File: src/rtl/fb_pkg.sv
// Shared framebuffer definitions for the fill engine and the VGA controller.
// Contents: framebuffer geometry, address/pixel widths, the fill-engine state
// encoding, the latched command record and the row-major base-address helper.
package fb_pkg;

  localparam int FB_WIDTH  = 160;
  localparam int FB_HEIGHT = 120;
  localparam int ADDR_W    = 15;
  localparam int PIXEL_W   = 12;

  typedef enum logic [2:0] {
    IDLE    = 3'd0,
    SETUP   = 3'd1,
    WAIT_VB = 3'd2,
    FILL    = 3'd3,
    DONE    = 3'd4
  } state_t;

  typedef struct packed {
    logic [7:0]         x;
    logic [6:0]         y;
    logic [7:0]         w;
    logic [6:0]         h;
    logic [PIXEL_W-1:0] color;
    logic               sync;
  } cmd_t;

  // y*160 + x built from shifts: 160 = 128 + 32. Peaks at 19199, so it fits.
  function automatic logic [ADDR_W-1:0] pixel_base(input logic [7:0] x,
                                                   input logic [6:0] y);
    logic [ADDR_W-1:0] x_ext;
    logic [ADDR_W-1:0] y_ext;
    x_ext = ADDR_W'(x);
    y_ext = ADDR_W'(y);
    return (y_ext << 7) + (y_ext << 5) + x_ext;
  endfunction

endpackage

File: src/rtl/fb_cmd_if.sv
// Rectangle-fill command channel (valid/ready handshake).
// master: drives valid and the command fields, samples ready.
// slave : samples valid and the fields, drives ready.
//   valid  command presented
//   ready  engine can accept a command
//   x, y   top-left pixel (column 8b, row 7b)
//   w, h   size in pixels / rows
//   color  RGB444 fill colour
//   sync   hold the first write until vertical blanking
interface fb_cmd_if import fb_pkg::*; ();

  logic               valid;
  logic               ready;
  logic [7:0]         x;
  logic [6:0]         y;
  logic [7:0]         w;
  logic [6:0]         h;
  logic [PIXEL_W-1:0] color;
  logic               sync;

  modport master (output valid, x, y, w, h, color, sync, input  ready);
  modport slave  (input  valid, x, y, w, h, color, sync, output ready);

endinterface

File: src/rtl/fb_addr_gen.sv
// Raster address generator for one clipped rectangle.
// Ports:
//   clock, reset   system clock, synchronous active-high reset
//   base           address of the top-left pixel, loaded on start
//   w_eff, h_eff   clipped width/height (non-zero whenever start/step are used)
//   start          load base and clear the column/row counters
//   step           advance to the next pixel in raster order
//   addr           current pixel address (registered)
//   last           current pixel is the bottom-right one
module fb_addr_gen import fb_pkg::*; (
  input  logic              clock,
  input  logic              reset,
  input  logic [ADDR_W-1:0] base,
  input  logic [8:0]        w_eff,
  input  logic [8:0]        h_eff,
  input  logic              start,
  input  logic              step,
  output logic [ADDR_W-1:0] addr,
  output logic              last
);

  logic [8:0]        col;
  logic [8:0]        row;
  logic [ADDR_W-1:0] row_base;
  logic              end_of_row;

  assign end_of_row = (col == w_eff - 9'd1);
  assign last       = end_of_row && (row == h_eff - 9'd1);

  // NOTE: clocked state uses non-blocking assignments so every register
  // samples the pre-edge values of the others, independent of statement order.
  always_ff @(posedge clock) begin
    if (reset) begin
      col      <= '0;
      row      <= '0;
      row_base <= '0;
      addr     <= '0;
    end else if (start) begin
      col      <= '0;
      row      <= '0;
      row_base <= base;
      addr     <= base;
    end else if (step) begin
      if (end_of_row) begin
        // Jump to the same column one framebuffer row further down.
        col      <= '0;
        row      <= row + 9'd1;
        row_base <= row_base + ADDR_W'(FB_WIDTH);
        addr     <= row_base + ADDR_W'(FB_WIDTH);
      end else begin
        col  <= col + 9'd1;
        addr <= addr + ADDR_W'(1);
      end
    end
  end

endmodule

File: src/rtl/fb_fill_engine.sv
// Rectangle-fill engine writing framebuffer port A, one pixel per clock.
// Ports:
//   clock, reset   system clock, synchronous active-high reset
//   cmd            fill command channel (slave side)
//   v_blank        vertical blanking flag from the VGA controller
//   fb_addr        port A address (registered)
//   fb_data        port A write data (registered)
//   fb_we          port A write enable (registered)
//   busy           engine not idle
//   done_irq       one-cycle pulse when a command finishes normally
module fb_fill_engine import fb_pkg::*; (
  input  logic               clock,
  input  logic               reset,
  fb_cmd_if.slave            cmd,
  input  logic               v_blank,
  output logic [ADDR_W-1:0]  fb_addr,
  output logic [PIXEL_W-1:0] fb_data,
  output logic               fb_we,
  output logic               busy,
  output logic               done_irq
);

  state_t state;
  state_t state_next;
  cmd_t   cmd_q;

  logic [8:0]        x_room;
  logic [8:0]        y_room;
  logic [8:0]        w_clip;
  logic [8:0]        h_clip;
  logic [8:0]        w_eff;
  logic [8:0]        h_eff;
  logic              out_of_range;
  logic              zero_area;
  logic [ADDR_W-1:0] base;
  logic              gen_start;
  logic              gen_step;
  logic              gen_last;

  assign cmd.ready = (state == IDLE);
  assign busy      = (state != IDLE);

  // Command fields are captured only on the accepting IDLE cycle.
  always_ff @(posedge clock) begin
    if (reset) begin
      cmd_q <= '0;
    end else if (state == IDLE && cmd.valid) begin
      cmd_q.x     <= cmd.x;
      cmd_q.y     <= cmd.y;
      cmd_q.w     <= cmd.w;
      cmd_q.h     <= cmd.h;
      cmd_q.color <= cmd.color;
      cmd_q.sync  <= cmd.sync;
    end
  end

  // Clipping works on the latched command, so it is stable from SETUP onward
  // and the generator can keep using w_eff/h_eff throughout FILL.
  assign x_room       = 9'(FB_WIDTH) - {1'b0, cmd_q.x};
  assign y_room       = 9'(FB_HEIGHT) - {2'b0, cmd_q.y};
  assign w_clip       = ({1'b0, cmd_q.w} < x_room) ? {1'b0, cmd_q.w} : x_room;
  assign h_clip       = ({2'b0, cmd_q.h} < y_room) ? {2'b0, cmd_q.h} : y_room;
  assign out_of_range = ({1'b0, cmd_q.x} >= 9'(FB_WIDTH)) ||
                        ({2'b0, cmd_q.y} >= 9'(FB_HEIGHT));
  assign w_eff        = out_of_range ? 9'd0 : w_clip;
  assign h_eff        = out_of_range ? 9'd0 : h_clip;
  assign zero_area    = (w_eff == 9'd0) || (h_eff == 9'd0);
  assign base         = pixel_base(cmd_q.x, cmd_q.y);

  fb_addr_gen u_addr_gen (
    .clock (clock),
    .reset (reset),
    .base  (base),
    .w_eff (w_eff),
    .h_eff (h_eff),
    .start (gen_start),
    .step  (gen_step),
    .addr  (fb_addr),
    .last  (gen_last)
  );

  always_ff @(posedge clock) begin
    if (reset) state <= IDLE;
    else       state <= state_next;
  end

  // NOTE: every signal written here gets a default first, so no path through
  // the case can leave one unassigned and infer a latch.
  always_comb begin
    state_next = state;
    gen_start  = 1'b0;
    gen_step   = 1'b0;
    case (state)
      IDLE: begin
        if (cmd.valid) state_next = SETUP;
      end
      SETUP: begin
        if (zero_area) begin
          state_next = DONE;
        end else if (cmd_q.sync) begin
          state_next = WAIT_VB;
        end else begin
          state_next = FILL;
          gen_start  = 1'b1;
        end
      end
      WAIT_VB: begin
        if (v_blank) begin
          state_next = FILL;
          gen_start  = 1'b1;
        end
      end
      FILL: begin
        if (gen_last) state_next = DONE;
        else          gen_step   = 1'b1;
      end
      DONE: begin
        state_next = IDLE;
      end
      default: begin
        state_next = IDLE;
      end
    endcase
  end

  // Outputs are registered from the next state so they line up with the
  // cycle in which that state is current.
  always_ff @(posedge clock) begin
    if (reset) begin
      fb_we    <= 1'b0;
      fb_data  <= '0;
      done_irq <= 1'b0;
    end else begin
      fb_we    <= (state_next == FILL);
      done_irq <= (state_next == DONE);
      if (gen_start) fb_data <= cmd_q.color;
    end
  end

endmodule

File: src/flat_wrapper.sv
// flat-port wrapper written by rule: the top's interface ports become plain ports
module fb_fill_engine_flat import fb_pkg::*;
  (clock, reset, v_blank, fb_addr, fb_data, fb_we, busy, done_irq, cmd_valid, cmd_x, cmd_y, cmd_w, cmd_h, cmd_color, cmd_sync, cmd_ready);
  fb_cmd_if cmd_i ();
  input  logic clock;
  input  logic reset;
  input  logic v_blank;
  output logic [ADDR_W-1:0] fb_addr;
  output logic [PIXEL_W-1:0] fb_data;
  output logic fb_we;
  output logic busy;
  output logic done_irq;
  input wire logic [$bits(cmd_i.valid)-1:0] cmd_valid;
  input wire logic [$bits(cmd_i.x)-1:0] cmd_x;
  input wire logic [$bits(cmd_i.y)-1:0] cmd_y;
  input wire logic [$bits(cmd_i.w)-1:0] cmd_w;
  input wire logic [$bits(cmd_i.h)-1:0] cmd_h;
  input wire logic [$bits(cmd_i.color)-1:0] cmd_color;
  input wire logic [$bits(cmd_i.sync)-1:0] cmd_sync;
  output wire logic [$bits(cmd_i.ready)-1:0] cmd_ready;
  assign cmd_i.valid = cmd_valid;
  assign cmd_i.x = cmd_x;
  assign cmd_i.y = cmd_y;
  assign cmd_i.w = cmd_w;
  assign cmd_i.h = cmd_h;
  assign cmd_i.color = cmd_color;
  assign cmd_i.sync = cmd_sync;
  assign cmd_ready = cmd_i.ready;
  fb_fill_engine u_core (.clock(clock), .reset(reset), .cmd(cmd_i), .v_blank(v_blank), .fb_addr(fb_addr), .fb_data(fb_data), .fb_we(fb_we), .busy(busy), .done_irq(done_irq));
endmodule
File: config.mk
export PLATFORM = ihp-sg13g2
export DESIGN_NAME = fb_fill_engine_flat
export DESIGN_NICKNAME = d
export VERILOG_FILES = /design/src/rtl/fb_pkg.sv /design/src/rtl/fb_cmd_if.sv /design/src/rtl/fb_addr_gen.sv /design/src/rtl/fb_fill_engine.sv /design/src/flat_wrapper.sv
export SDC_FILE = /design/constraint.sdc
export NUM_CORES = 1
export LEC_CHECK = 0
export ABC_AREA = 1
export BUFFER_PORTS_ARGS = -buffer_cell sg13g2_buf_2
export CORE_MARGIN = 25
export CORE_UTILIZATION = 35
export DETAILED_ROUTE_END_ITERATION = 7
export GPL_TIMING_DRIVEN = 0
export PLACE_DENSITY_LB_ADDON = 0.25
export SLEW_MARGIN = 10
export SYNTH_ARGS = -nofsm -noshare
export SYNTH_HDL_FRONTEND = slang
export SYNTH_SLANG_ARGS = --single-unit
File: constraint.sdc
create_clock -name clock -period 5.3 [get_ports clock]
set_clock_uncertainty 0.15 [all_clocks]
set_input_delay 1.06 -clock clock [delete_from_list [all_inputs] [get_ports clock]]
set_output_delay 1.06 -clock clock [all_outputs]
set_load 0.05 [all_outputs]
Word-level counts from Yosys, hierarchy flattened
Index checks and enable logic that the tools add are counted.

storage, ports and cells
  output and inout port bits = 31
  register bits after elaboration = 108

cells by class
  mux-type cells = 23
  $lt $le $gt $ge = 4
  reductions and logical operators = 13
  equal/unequal tests = 7
  $add $sub $neg = 10

operators with widths
  kind                                                       number
  2-to-1 mux 15 bit                                          6
  2-to-1 mux 9 bit                                           5
  adder 9 x 1 -> 9 bit (second input constant)               2
  equality test 9 bit                                        2
  zero test 9 bit                                            2
  subtractor 9 x 1 -> 9 bit (second input constant)          2
  adder 14 x 12 -> 15 bit                                    1
  adder 15 x 1 -> 15 bit (second input constant)             1
  adder 15 x 8 -> 15 bit                                     1
  adder 15 x 8 -> 15 bit (second input constant)             1
  2-to-1 mux 3 bit                                           4
  one-hot mux 3 bit (4 select lines)                         1
  equality test 3 x 2 -> 1 bit (second input constant)       3
  less-than comparator 7 x 9 -> 1 bit                        1
  less-than comparator 8 x 9 -> 1 bit                        1
  subtractor 8 x 8 -> 9 bit (first input constant)           1
  greater-or-equal comparator 8 bit (second input constant)  1
  subtractor 7 x 7 -> 8 bit (first input constant)           1
  greater-or-equal comparator 7 bit (second input constant)  1
  2-to-1 mux 1 bit                                           6
  AND reduction 2 bit                                        2
  nonzero test 2 bit                                         2
  equality test 3 x 1 -> 1 bit (second input constant)       1
  equality test 3 bit (second input constant)                1
  6 further kinds                                            8

Depth between registers and ports, before layout
Gate-level depths: netlist of run 1.

  depth after elaboration = 11
  mapped depth = 33
  depth with buffers taken out = 31

Modules after synthesis
From an unflattened synthesis of run 1, not the netlist that was laid out.

second synthesis, totals
  cells, all modules = 945
  area total of the unflattened synthesis = 12,682.4 um^2

modules (own cells, without submodules)
  module          cells each  instances  area each (um^2)
  fb_fill_engine  508         1          6,751.3
  fb_addr_gen     437         1          5,931.1

Least setup slack after synthesis of run 1
Ideal clock, no wire load.

  kind = register to register
  start point = register u_core.cmd_q[35] in the netlist's numbering
  end point = register u_core.u_addr_gen.row[7]
  data arrival time = 2.391 ns
  slack = 2.643 ns
  cell stages (with the launch flop) = 28
  required time = 5.034 ns
  path buffers = 2
  clock period less this slack = 2.657 ns
  cells stage by stage = dfrbpq_1 > nor2_2 > nand4_1 > nand2_2 > xnor2_1 > nor2_1 > a21oi_2 > nand2_1 > nand2_2 > nand2_2 > nand2_2 > nand3_1 > xnor2_1 > inv_1 > nand2_1 > nand2_1 > nor2b_1 > nand2_1 > nor2_2 > nand2_1 > nor2_2 > nand2_2 > inv_4 > nand3b_1 > buf_4 > buf_8 > o21ai_1 > and2_1

on the way
  word-level cells in the longest chain between the ends = 10

RTL lines
  what                                 RTL line               RTL
  from (decl)                          fb_fill_engine.sv:25   cmd_t cmd_q;
  subtractor 8 x 8 -> 9 bit            fb_fill_engine.sv:59   assign x_room = 9'(FB_WIDTH) - {1'b0, cmd_q.x};
  less-than comparator 8 x 9 -> 1 bit  fb_fill_engine.sv:61   assign w_clip = ({1'b0, cmd_q.w} < x_room) ? {1'b0, cmd_q.w} : x_room;
  2-to-1 mux 9 bit                     fb_fill_engine.sv:61
  2-to-1 mux 9 bit                     fb_fill_engine.sv:65   assign w_eff = out_of_range ? 9'd0 : w_clip;
  subtractor 9 x 1 -> 9 bit            fb_addr_gen.sv:27      assign end_of_row = (col == w_eff - 9'd1);
  equality test 9 bit                  fb_addr_gen.sv:27
  logical AND 1 bit                    fb_addr_gen.sv:28      assign last = end_of_row && (row == h_eff - 9'd1);
  2-to-1 mux 1 bit                     fb_fill_engine.sv:114  if (gen_last) state_next = DONE;
  2-to-1 mux 1 bit                     fb_fill_engine.sv:93   case (state)
  AND reduction 2 bit (no line)        n/a
  to (signal assigned)                 fb_addr_gen.sv:47      row <= row + 9'd1;
  to (decl)                            fb_addr_gen.sv:23      logic [8:0] row;

Several ways; a longest one is shown, not always the timed one.
A chain may end at the register's enable or synchronous reset.

Worst setup path after layout of run 1
  start point = register u_core.cmd_q[35] in the netlist's numbering
  end point = register u_core.u_addr_gen.row_base[10]

on the way
  word-level cells in the longest chain between the ends = 11

RTL lines
  what                                 RTL line               RTL
  subtractor 8 x 8 -> 9 bit            fb_fill_engine.sv:59
  less-than comparator 8 x 9 -> 1 bit  fb_fill_engine.sv:61
  2-to-1 mux 9 bit                     fb_fill_engine.sv:61
  2-to-1 mux 9 bit                     fb_fill_engine.sv:65
  subtractor 9 x 1 -> 9 bit            fb_addr_gen.sv:27
  equality test 9 bit                  fb_addr_gen.sv:27
  logical AND 1 bit                    fb_addr_gen.sv:28
  2-to-1 mux 1 bit                     fb_fill_engine.sv:114
  2-to-1 mux 1 bit                     fb_fill_engine.sv:93
  nonzero test 2 bit (no line)         n/a
  AND reduction 2 bit (no line)        n/a
  to (signal assigned)                 fb_addr_gen.sv:41      row_base <= base;
  to (signal assigned)                 fb_addr_gen.sv:48      row_base <= row_base + ADDR_W'(FB_WIDTH);
  to (decl)                            fb_addr_gen.sv:24      logic [ADDR_W-1:0] row_base;

Several ways; a longest one is shown, not always the timed one.

==> results of run 1 <==
==> cells in the mapped netlist (all sizes together) <==
library cell / number
nand2b: 31
nand3: 69
xnor2: 44
dfrbpq: 107
a21o: 1
and2: 12
nand3b: 7
o21ai: 80
nand2: 181
inv: 118
nor2: 85
buf: 45
a22oi: 5
a21oi: 112
nor2b: 23
tiehi: 1
xor2: 11
nand4: 7
nor3: 12
==> state kept, by name, summed over array words and instances (netlist names) <==
register and cells:
u_core.done_irq 1, u_core.u_addr_gen.row_base 15, u_core.cmd_q 43, u_core.u_addr_gen.col 9
u_core.u_addr_gen.row 9, u_core.fb_we 1, u_core.state 2, u_core.fb_data 12
u_core.u_addr_gen.addr 15
==> per-layer routing <==
layer / GRT usage / wire [um] / vias to the layer above
Metal5: 0 / 0 / -
Metal4: 0.00338 / 1140 / 0
Metal3: 0.107 / 12700 / 147
Metal2: 0.169 / 15200 / 2856
Metal1: - / - / 3513
==> metrics by stage <==
step           setup WS, ns  instances  cell area, um^2
2_1_floorplan          2.64       1057            13300
3_3_place_gp           1.96       1133            13900
3_5_place_dp           1.58       1171            14200
4_1_cts                1.57       1193            15000
5_1_grt                1.15       1193            15000
6_report               1.51       1193            15000
==> logic make-up after synthesis <==
group / count (synthesis)
simple gates: 427
other cells: 1
compound gates: 198
buf+inv: 163
xor+xnor: 55
flops: 107
==> path summary, 6_finish.rpt <==
path	end	slack, ns	depth (start not counted)	startpoint
worst max-delay path	u_core.u_addr_gen.row_base[10]$_SDFFE_PP0P_	1.51	26	u_core.cmd_q[35]$_SDFFE_PP0P_
worst min-delay path	u_core.cmd_q[12]$_SDFFE_PP0P_	0.14	2	u_core.cmd_q[12]$_SDFFE_PP0P_
worst min register to register	u_core.cmd_q[12]$_SDFFE_PP0P_	0.14	2	u_core.cmd_q[12]$_SDFFE_PP0P_
worst max register to register	u_core.u_addr_gen.row_base[10]$_SDFFE_PP0P_	1.51	26	u_core.cmd_q[35]$_SDFFE_PP0P_
==> area by class of cell <==
| class | instances | area share |
|---|---|---|
| buffer | 45 | 0.0287 |
| tie | 107 | 0.0518 |
| clock inverter | 5 | 0.00181 |
| timing repair buffer | 114 | 0.0644 |
| multi-input combinational | 680 | 0.410 |
| inverter | 118 | 0.0435 |
| sequential | 107 | 0.349 |
| clock buffer | 17 | 0.0500 |
==> critical path, delay by kind of cell (launching register included) <==
kind,cells,cell delay [ns]
AOI/OAI and AO/OA,1,0.11
and+or+nand+nor,17,1.88
xor gates and xnor gates,1,0.24
buffers and inverters,7,1.03
DFF,1,0.23
==> power by group through the flow <==
stage / Clock, mW / Sequential [mW] / Combinational [mW]
finish: 0.697 / 1.45 / 1.70
global route: 0.747 / 1.46 / 1.91
CTS: 0.713 / 1.45 / 1.70
detailed placement: 0 / 1.46 / 1.70
global placement: 0 / 1.46 / 1.63
floorplan: 0 / 1.51 / 1.18
==> impl_metrics.env, run 1 <==
export IMPL_timing_critical_path_fanout_max=8
export IMPL_initial_utilization=0.358
export IMPL_critical_path_max_stage_delay_ns=0.27
export IMPL_synth_top_cell_area_share=0.420
export IMPL_die_y_um=239
export IMPL_postCtsSetupBuffers=0
export IMPL_grt_max_degree=17
export IMPL_globalRoute_totalOverflow=0
export IMPL_num_io_pins=78
export IMPL_power_combinational_fraction=0.442
export IMPL_n_fill_cell=2282
export IMPL_area_taken_by_multi_input_logic_gates_um2=6160
export IMPL_setup_repair_after_global_routing_missed_its_margin="no"
export IMPL_ir_drop_v=0.0105
export IMPL_achievable_frequency_mhz=264
export IMPL_route_detailed_drc=0
export IMPL_register_area_um2=5240
export IMPL_number_of_register_bits_inferred_by_synthesis=107
export IMPL_wl_mm=29.0
export IMPL_powerDensity_nw_per_um2=256
export IMPL_detail_route_first_pass_iterations=4
export IMPL_hold_ws_ns=0.141
export IMPL_buffer_ports_inserted=76
export IMPL_synth_yosys_seq_area_share=0.420
export IMPL_cts_hold_buf=0
export IMPL_ant_nets=0
export IMPL_cp_data_arrival_time_ns=3.81
export IMPL_synth_warning_count=1
export IMPL_netlist_top_cells_area="sg13g2_dfrbpq_1, sg13g2_nand2_1, sg13g2_a21oi_1"
export IMPL_timing_final_hold_violations=0
export IMPL_cts_made_buffers=17
export IMPL_synth_cell_types=30
export IMPL_fp_dieArea_um2=57100
export IMPL_routedWlPerCell_um=24.3
export IMPL_critical_path_slowest_cell="sg13g2_nand4_1"
export IMPL_power_switching_fraction=0.366
export IMPL_area_growth_pct=20.1
export IMPL_main_combinational_cell_family_by_area_after_synthesis="simple AND/OR/NAND/NOR gates"
export IMPL_hp_class="flop to flop"
export IMPL_synth_area_mux_share=0
export IMPL_p_seq_frac=0.376
export IMPL_number_of_buffers_on_the_longest_clock_path=2
export IMPL_maxCapViolCount=0
export IMPL_timing_max_slew_rel_slack=0.888
export IMPL_clk_pin_slew_worst_paths_ns=0.03
export IMPL_cell_rows=49
export IMPL_cts_sinks=107
export IMPL_drtIter0Drc=373
export IMPL_cts_root_buf="sg13g2_buf_8"
export IMPL_run_status="complete, but fails checks"
export IMPL_grt_pass1_vias=6548
export IMPL_count_of_pins_over_their_slew_limit=0
export IMPL_die_width_um=239
export IMPL_worstPathRequired_ns=5.32
export IMPL_final_setup_violation_count=0
export IMPL_final_min_clock_period_ns=3.79
export IMPL_num_nets_final=1237
export IMPL_route_detailed_vias_per_inst=5.46
export IMPL_initial_antenna_violation_count=0
export IMPL_start_kind="flop"
export IMPL_groute_usage_overall=0.0682
export IMPL_total_leakage_power_nw=1290
export IMPL_final_cell_mix="sg13g2_nand2_1, sg13g2_inv_1, sg13g2_a21oi_1"
export IMPL_worst_setup_path_type="flop to flop"
export IMPL_net_switching_power_mw=1.41
export IMPL_timing_critical_path_to_type="flop"
export IMPL_post_synthesis_share_of_cell_area_spent_on_xor_and_xnor_gates=0.0639
export IMPL_layout_commonest_cell="sg13g2_nand2_1"
export IMPL_post_layout_total_power_mw=3.84
export IMPL_grt_first_pass_wirelength_mm=44.5
export IMPL_vias=6516
export IMPL_synth_cell_area_um2=12500
export IMPL_finalCoreUtilization=0.430
export IMPL_drv_fanout=1
export IMPL_final_setup_tns_ns=0
export IMPL_avgSynthCellArea_um2=13.1
export IMPL_yosys_area_share_simple=0.284
export IMPL_clock_power_share=0.181
export IMPL_worst_pin_slew_ns=0.280
export IMPL_final_min_period_over_clock_period=0.715
export IMPL_routabilityCongestion=0.515
export IMPL_detailedPlacementHpwl_mm=24.4
export IMPL_synthCells=951
export IMPL_coreArea_um2=34900
export IMPL_internal_power_mw=2.43
export IMPL_final_layout_size_suffix_gt1_frac=0.122
export IMPL_yosysTopAreaCell="sg13g2_dfrbpq_1"
export IMPL_worst_skew_pair_latency_ns=0.30
export IMPL_tritoncts="done"
export IMPL_cts_htree_levels=4
export IMPL_nWellTaps=0
export IMPL_failed_checks="max-fanout violations"
export IMPL_post_cts_resized=0
export IMPL_synth_compound_area_frac=0.145
export IMPL_antenna_diode_count=0
Power figures use the tool's default switching activity.
==> inputs of run 2 (changes only) <==
==> constraint.sdc (replaced) <==
create_clock -name clock -period 3.3 [get_ports clock]
set_clock_uncertainty 0.15 [all_clocks]
set_input_delay 0.66 -clock clock [delete_from_list [all_inputs] [get_ports clock]]
set_output_delay 0.66 -clock clock [all_outputs]
set_load 0.05 [all_outputs]
==> impl_metrics.env, run 2 (same netlist as run 1, synthesis figures left out) <==
export IMPL_maxCapViolCount=0
export IMPL_placed_cells=1171
export IMPL_cts_htree_levels=4
export IMPL_metal3_length_mm=12.9
export IMPL_metal4_length_mm=1.52
export IMPL_post_layout_instance_count_excluding_filler_cells=1257
export IMPL_internal_power_mw=4.31
export IMPL_placedInstanceArea_um2=14200
export IMPL_nWellTaps=0
export IMPL_critical_path_top_cell_by_count="sg13g2_nand2_2"
export IMPL_power_combinational_fraction=0.489
export IMPL_largest_reg_flops=43
export IMPL_number_of_buffers_on_the_longest_clock_path=2
export IMPL_finalInstanceArea_um2=15900
export IMPL_critical_path_max_stage_delay_ns=0.20
export IMPL_detailedPlacementHpwl_mm=24.4
export IMPL_area_taken_by_multi_input_logic_gates_um2=6250
export IMPL_routedWlPerCell_um=24.0
export IMPL_coreArea_um2=34900
export IMPL_globalRoute_totalOverflow=0
export IMPL_grt_first_pass_wirelength_mm=45.0
export IMPL_route_detailed_drc=0
export IMPL_worst_setup_path_type="flop to flop"
export IMPL_powerDensity_nw_per_um2=425
export IMPL_critical_path_slowest_cell="sg13g2_dfrbpq_2"
export IMPL_initial_antenna_violation_count=0
export IMPL_timing_critical_path_to_type="flop"
export IMPL_detail_route_first_pass_iterations=4
export IMPL_cts_made_buffers=17
export IMPL_final_cell_mix="sg13g2_nand2_1, sg13g2_inv_1, sg13g2_tiehi"
export IMPL_routedLengthmetal2_mm=15.8
export IMPL_final_min_clock_period_ns=3.12
export IMPL_cp_data_arrival_time_ns=3.15
export IMPL_reg_largest_list="u_core.cmd_q x43, u_core.u_addr_gen.addr x15, u_core.u_addr_gen.row_base x15"
export IMPL_worst_skew_pair_latency_ns=0.30
export IMPL_grt_pass1_vias=6631
export IMPL_net_switching_power_mw=2.44
export IMPL_p_seq_frac=0.345
export IMPL_buffer_ports_inserted=76
export IMPL_ant_nets=0
export IMPL_worst_pin_slew_ns=0.256
export IMPL_ir_drop_v=0.0119
export IMPL_route_detailed_vias_per_inst=5.44
export IMPL_cell_rows=49
export IMPL_hold_path_startpoint="u_core.cmd_q[12]$_SDFFE_PP0P_"
export IMPL_registers_top_by_ff_count="u_core.cmd_q"
export IMPL_grt_max_degree=17
export IMPL_final_min_period_over_clock_period=0.945
export IMPL_worstPathRequired_ns=3.33
export IMPL_fp_dieArea_um2=57100
export IMPL_num_nets_final=1301
export IMPL_tritoncts="done"
export IMPL_crit_reg2reg_launch="u_core.cmd_q[36]$_SDFFE_PP0P_"
export IMPL_drtIter0Drc=364
export IMPL_hp_class="flop to flop"
export IMPL_die_y_um=239
export IMPL_final_setup_violation_count=0
export IMPL_worst_setup_path_startpoint="u_core.cmd_q[36]$_SDFFE_PP0P_"
export IMPL_routabilityCongestion=0.515
export IMPL_start_kind="flop"
export IMPL_setup_repair_after_global_routing_missed_its_margin="yes"
export IMPL_layout_commonest_cell="sg13g2_nand2_1"
export IMPL_worst_path_buffer_plus_inverter_count=5
export IMPL_failed_checks="max-fanout violations"
export IMPL_run_status="complete, but fails checks"
export IMPL_finalCoreUtilization=0.456
export IMPL_drv_fanout=1
export IMPL_power_switching_fraction=0.361
export IMPL_vias=6835
export IMPL_area_growth_pct=27.1
export IMPL_register_area_um2=5250
export IMPL_cts_hold_buf=0
export IMPL_timing_critical_path_fanout_max=8
export IMPL_num_io_pins=78
export IMPL_count_of_pins_over_their_slew_limit=0
export IMPL_timing_final_hold_violations=0
export IMPL_post_layout_total_power_mw=6.74
export IMPL_cts_root_buf="sg13g2_buf_8"
export IMPL_die_width_um=239
export IMPL_initial_utilization=0.358
export IMPL_cts_sinks=107
export IMPL_critPathTopFamily="simple AND/OR/NAND/NOR gates"
export IMPL_final_layout_size_suffix_gt1_frac=0.161
export IMPL_antenna_diode_count=0
export IMPL_clock_power_share=0.166
export IMPL_total_leakage_power_nw=1250
export IMPL_n_fill_cell=2228
export IMPL_groute_usage_overall=0.0689
export IMPL_timing_max_slew_rel_slack=0.898
export IMPL_achievable_frequency_mhz=321
export IMPL_clk_pin_slew_worst_paths_ns=0.03
export IMPL_wl_mm=30.2
run 2: cell types whose count changed in the layout (fill, tap and decap cells not counted), moves of 5 or more:
cell and change:
sg13g2_buf_1 +36, sg13g2_buf_2 +13, sg13g2_nand2_1 -8, sg13g2_nand2_2 +8, sg13g2_a21oi_1 -6, sg13g2_a21oi_2 +6, sg13g2_buf_8 +6, sg13g2_buf_4 +5
sg13g2_dfrbpq_1 -5, sg13g2_dfrbpq_2 +5
run 2: layout make-up:
type | count | share of cell area
Multi-Input combinational cell | 680 | 0.393
Sequential cell | 107 | 0.331
Timing Repair Buffer | 179 | 0.109
Tie cell | 107 | 0.0489
Clock buffer | 17 | 0.0472
Inverter | 118 | 0.0414
Buffer | 44 | 0.0274
Clock inverter | 5 | 0.00171
run 2: worst reg2reg max path, stage delays in order (launching register included):
cell             delay [ns]
sg13g2_dfrbpq_2        0.20
sg13g2_nor2_2          0.10
sg13g2_nand4_1         0.11
sg13g2_buf_2           0.12
sg13g2_nand2_2         0.05
sg13g2_nand3_1         0.14
sg13g2_a22oi_1         0.14
sg13g2_nand2_2         0.11
sg13g2_nand2_2         0.07
sg13g2_buf_8           0.09
sg13g2_nand2_2         0.04
sg13g2_nand3_1         0.08
sg13g2_nand2_2         0.10
sg13g2_nor3_2          0.13
sg13g2_nand4_1         0.20
sg13g2_buf_2           0.13
sg13g2_nand2_1         0.05
sg13g2_nand2b_2        0.06
sg13g2_nand2_2         0.04
sg13g2_nor2b_2         0.15
sg13g2_nand3_1         0.14
sg13g2_nand2_2         0.11
sg13g2_nand2_2         0.14
sg13g2_buf_8           0.12
sg13g2_buf_16          0.08
sg13g2_nand2_1         0.04
sg13g2_nand3_1         0.07
sg13g2_nand2_1         0.05
run 2: layer usage:
| layer | global-route usage | vias up | part of all wire |
|---|---|---|---|
| Metal2 | 0.171 | 3000 | 0.52 |
| Metal1 | - | 3636 | - |
| Metal3 | 0.108 | 194 | 0.43 |
| Metal4 | 0.00383 | 5 | 0.050 |
| Metal5 | 0 | - | 0.00066 |
run 2: timing repair:
item                       in CTS  in global routing
setup endpoints to repair      60                 63
gates resized for setup        10                 71
pin swaps                       3                 33
setup buffers                  18                 49
run 2: worst paths after layout:
path	end	slack [ns]	depth (start not counted)
max	u_core.u_addr_gen.addr[1]$_SDFFE_PP0P_	0.18	27
min	u_core.cmd_q[12]$_SDFFE_PP0P_	0.14	2
max reg2reg	u_core.u_addr_gen.addr[1]$_SDFFE_PP0P_	0.18	27
min reg2reg	u_core.cmd_q[12]$_SDFFE_PP0P_	0.14	2
run 2: power groups by stage:
stage                     combinational, mW  clock (mW)  sequential, mW
after CTS                              2.81        1.15            2.33
after detailed placement               2.72           0            2.34
after global routing                   3.66        1.20            2.35
after floorplan                        1.89           0            2.43
after global placement                 2.62           0            2.34
final                                  3.30        1.12            2.33
run 2: metrics by stage:
step	TNS [ns]	hold WS [ns]	setup slack, ns
floorplan	0	0.115	0.643
global placement	-0.0717	0.131	-0.0360
detailed placement	-12.56	0.132	-0.415
CTS	-0.0149	0.142	-0.0101
global route	-2.75	0.156	-0.118
finish	0	0.141	0.182
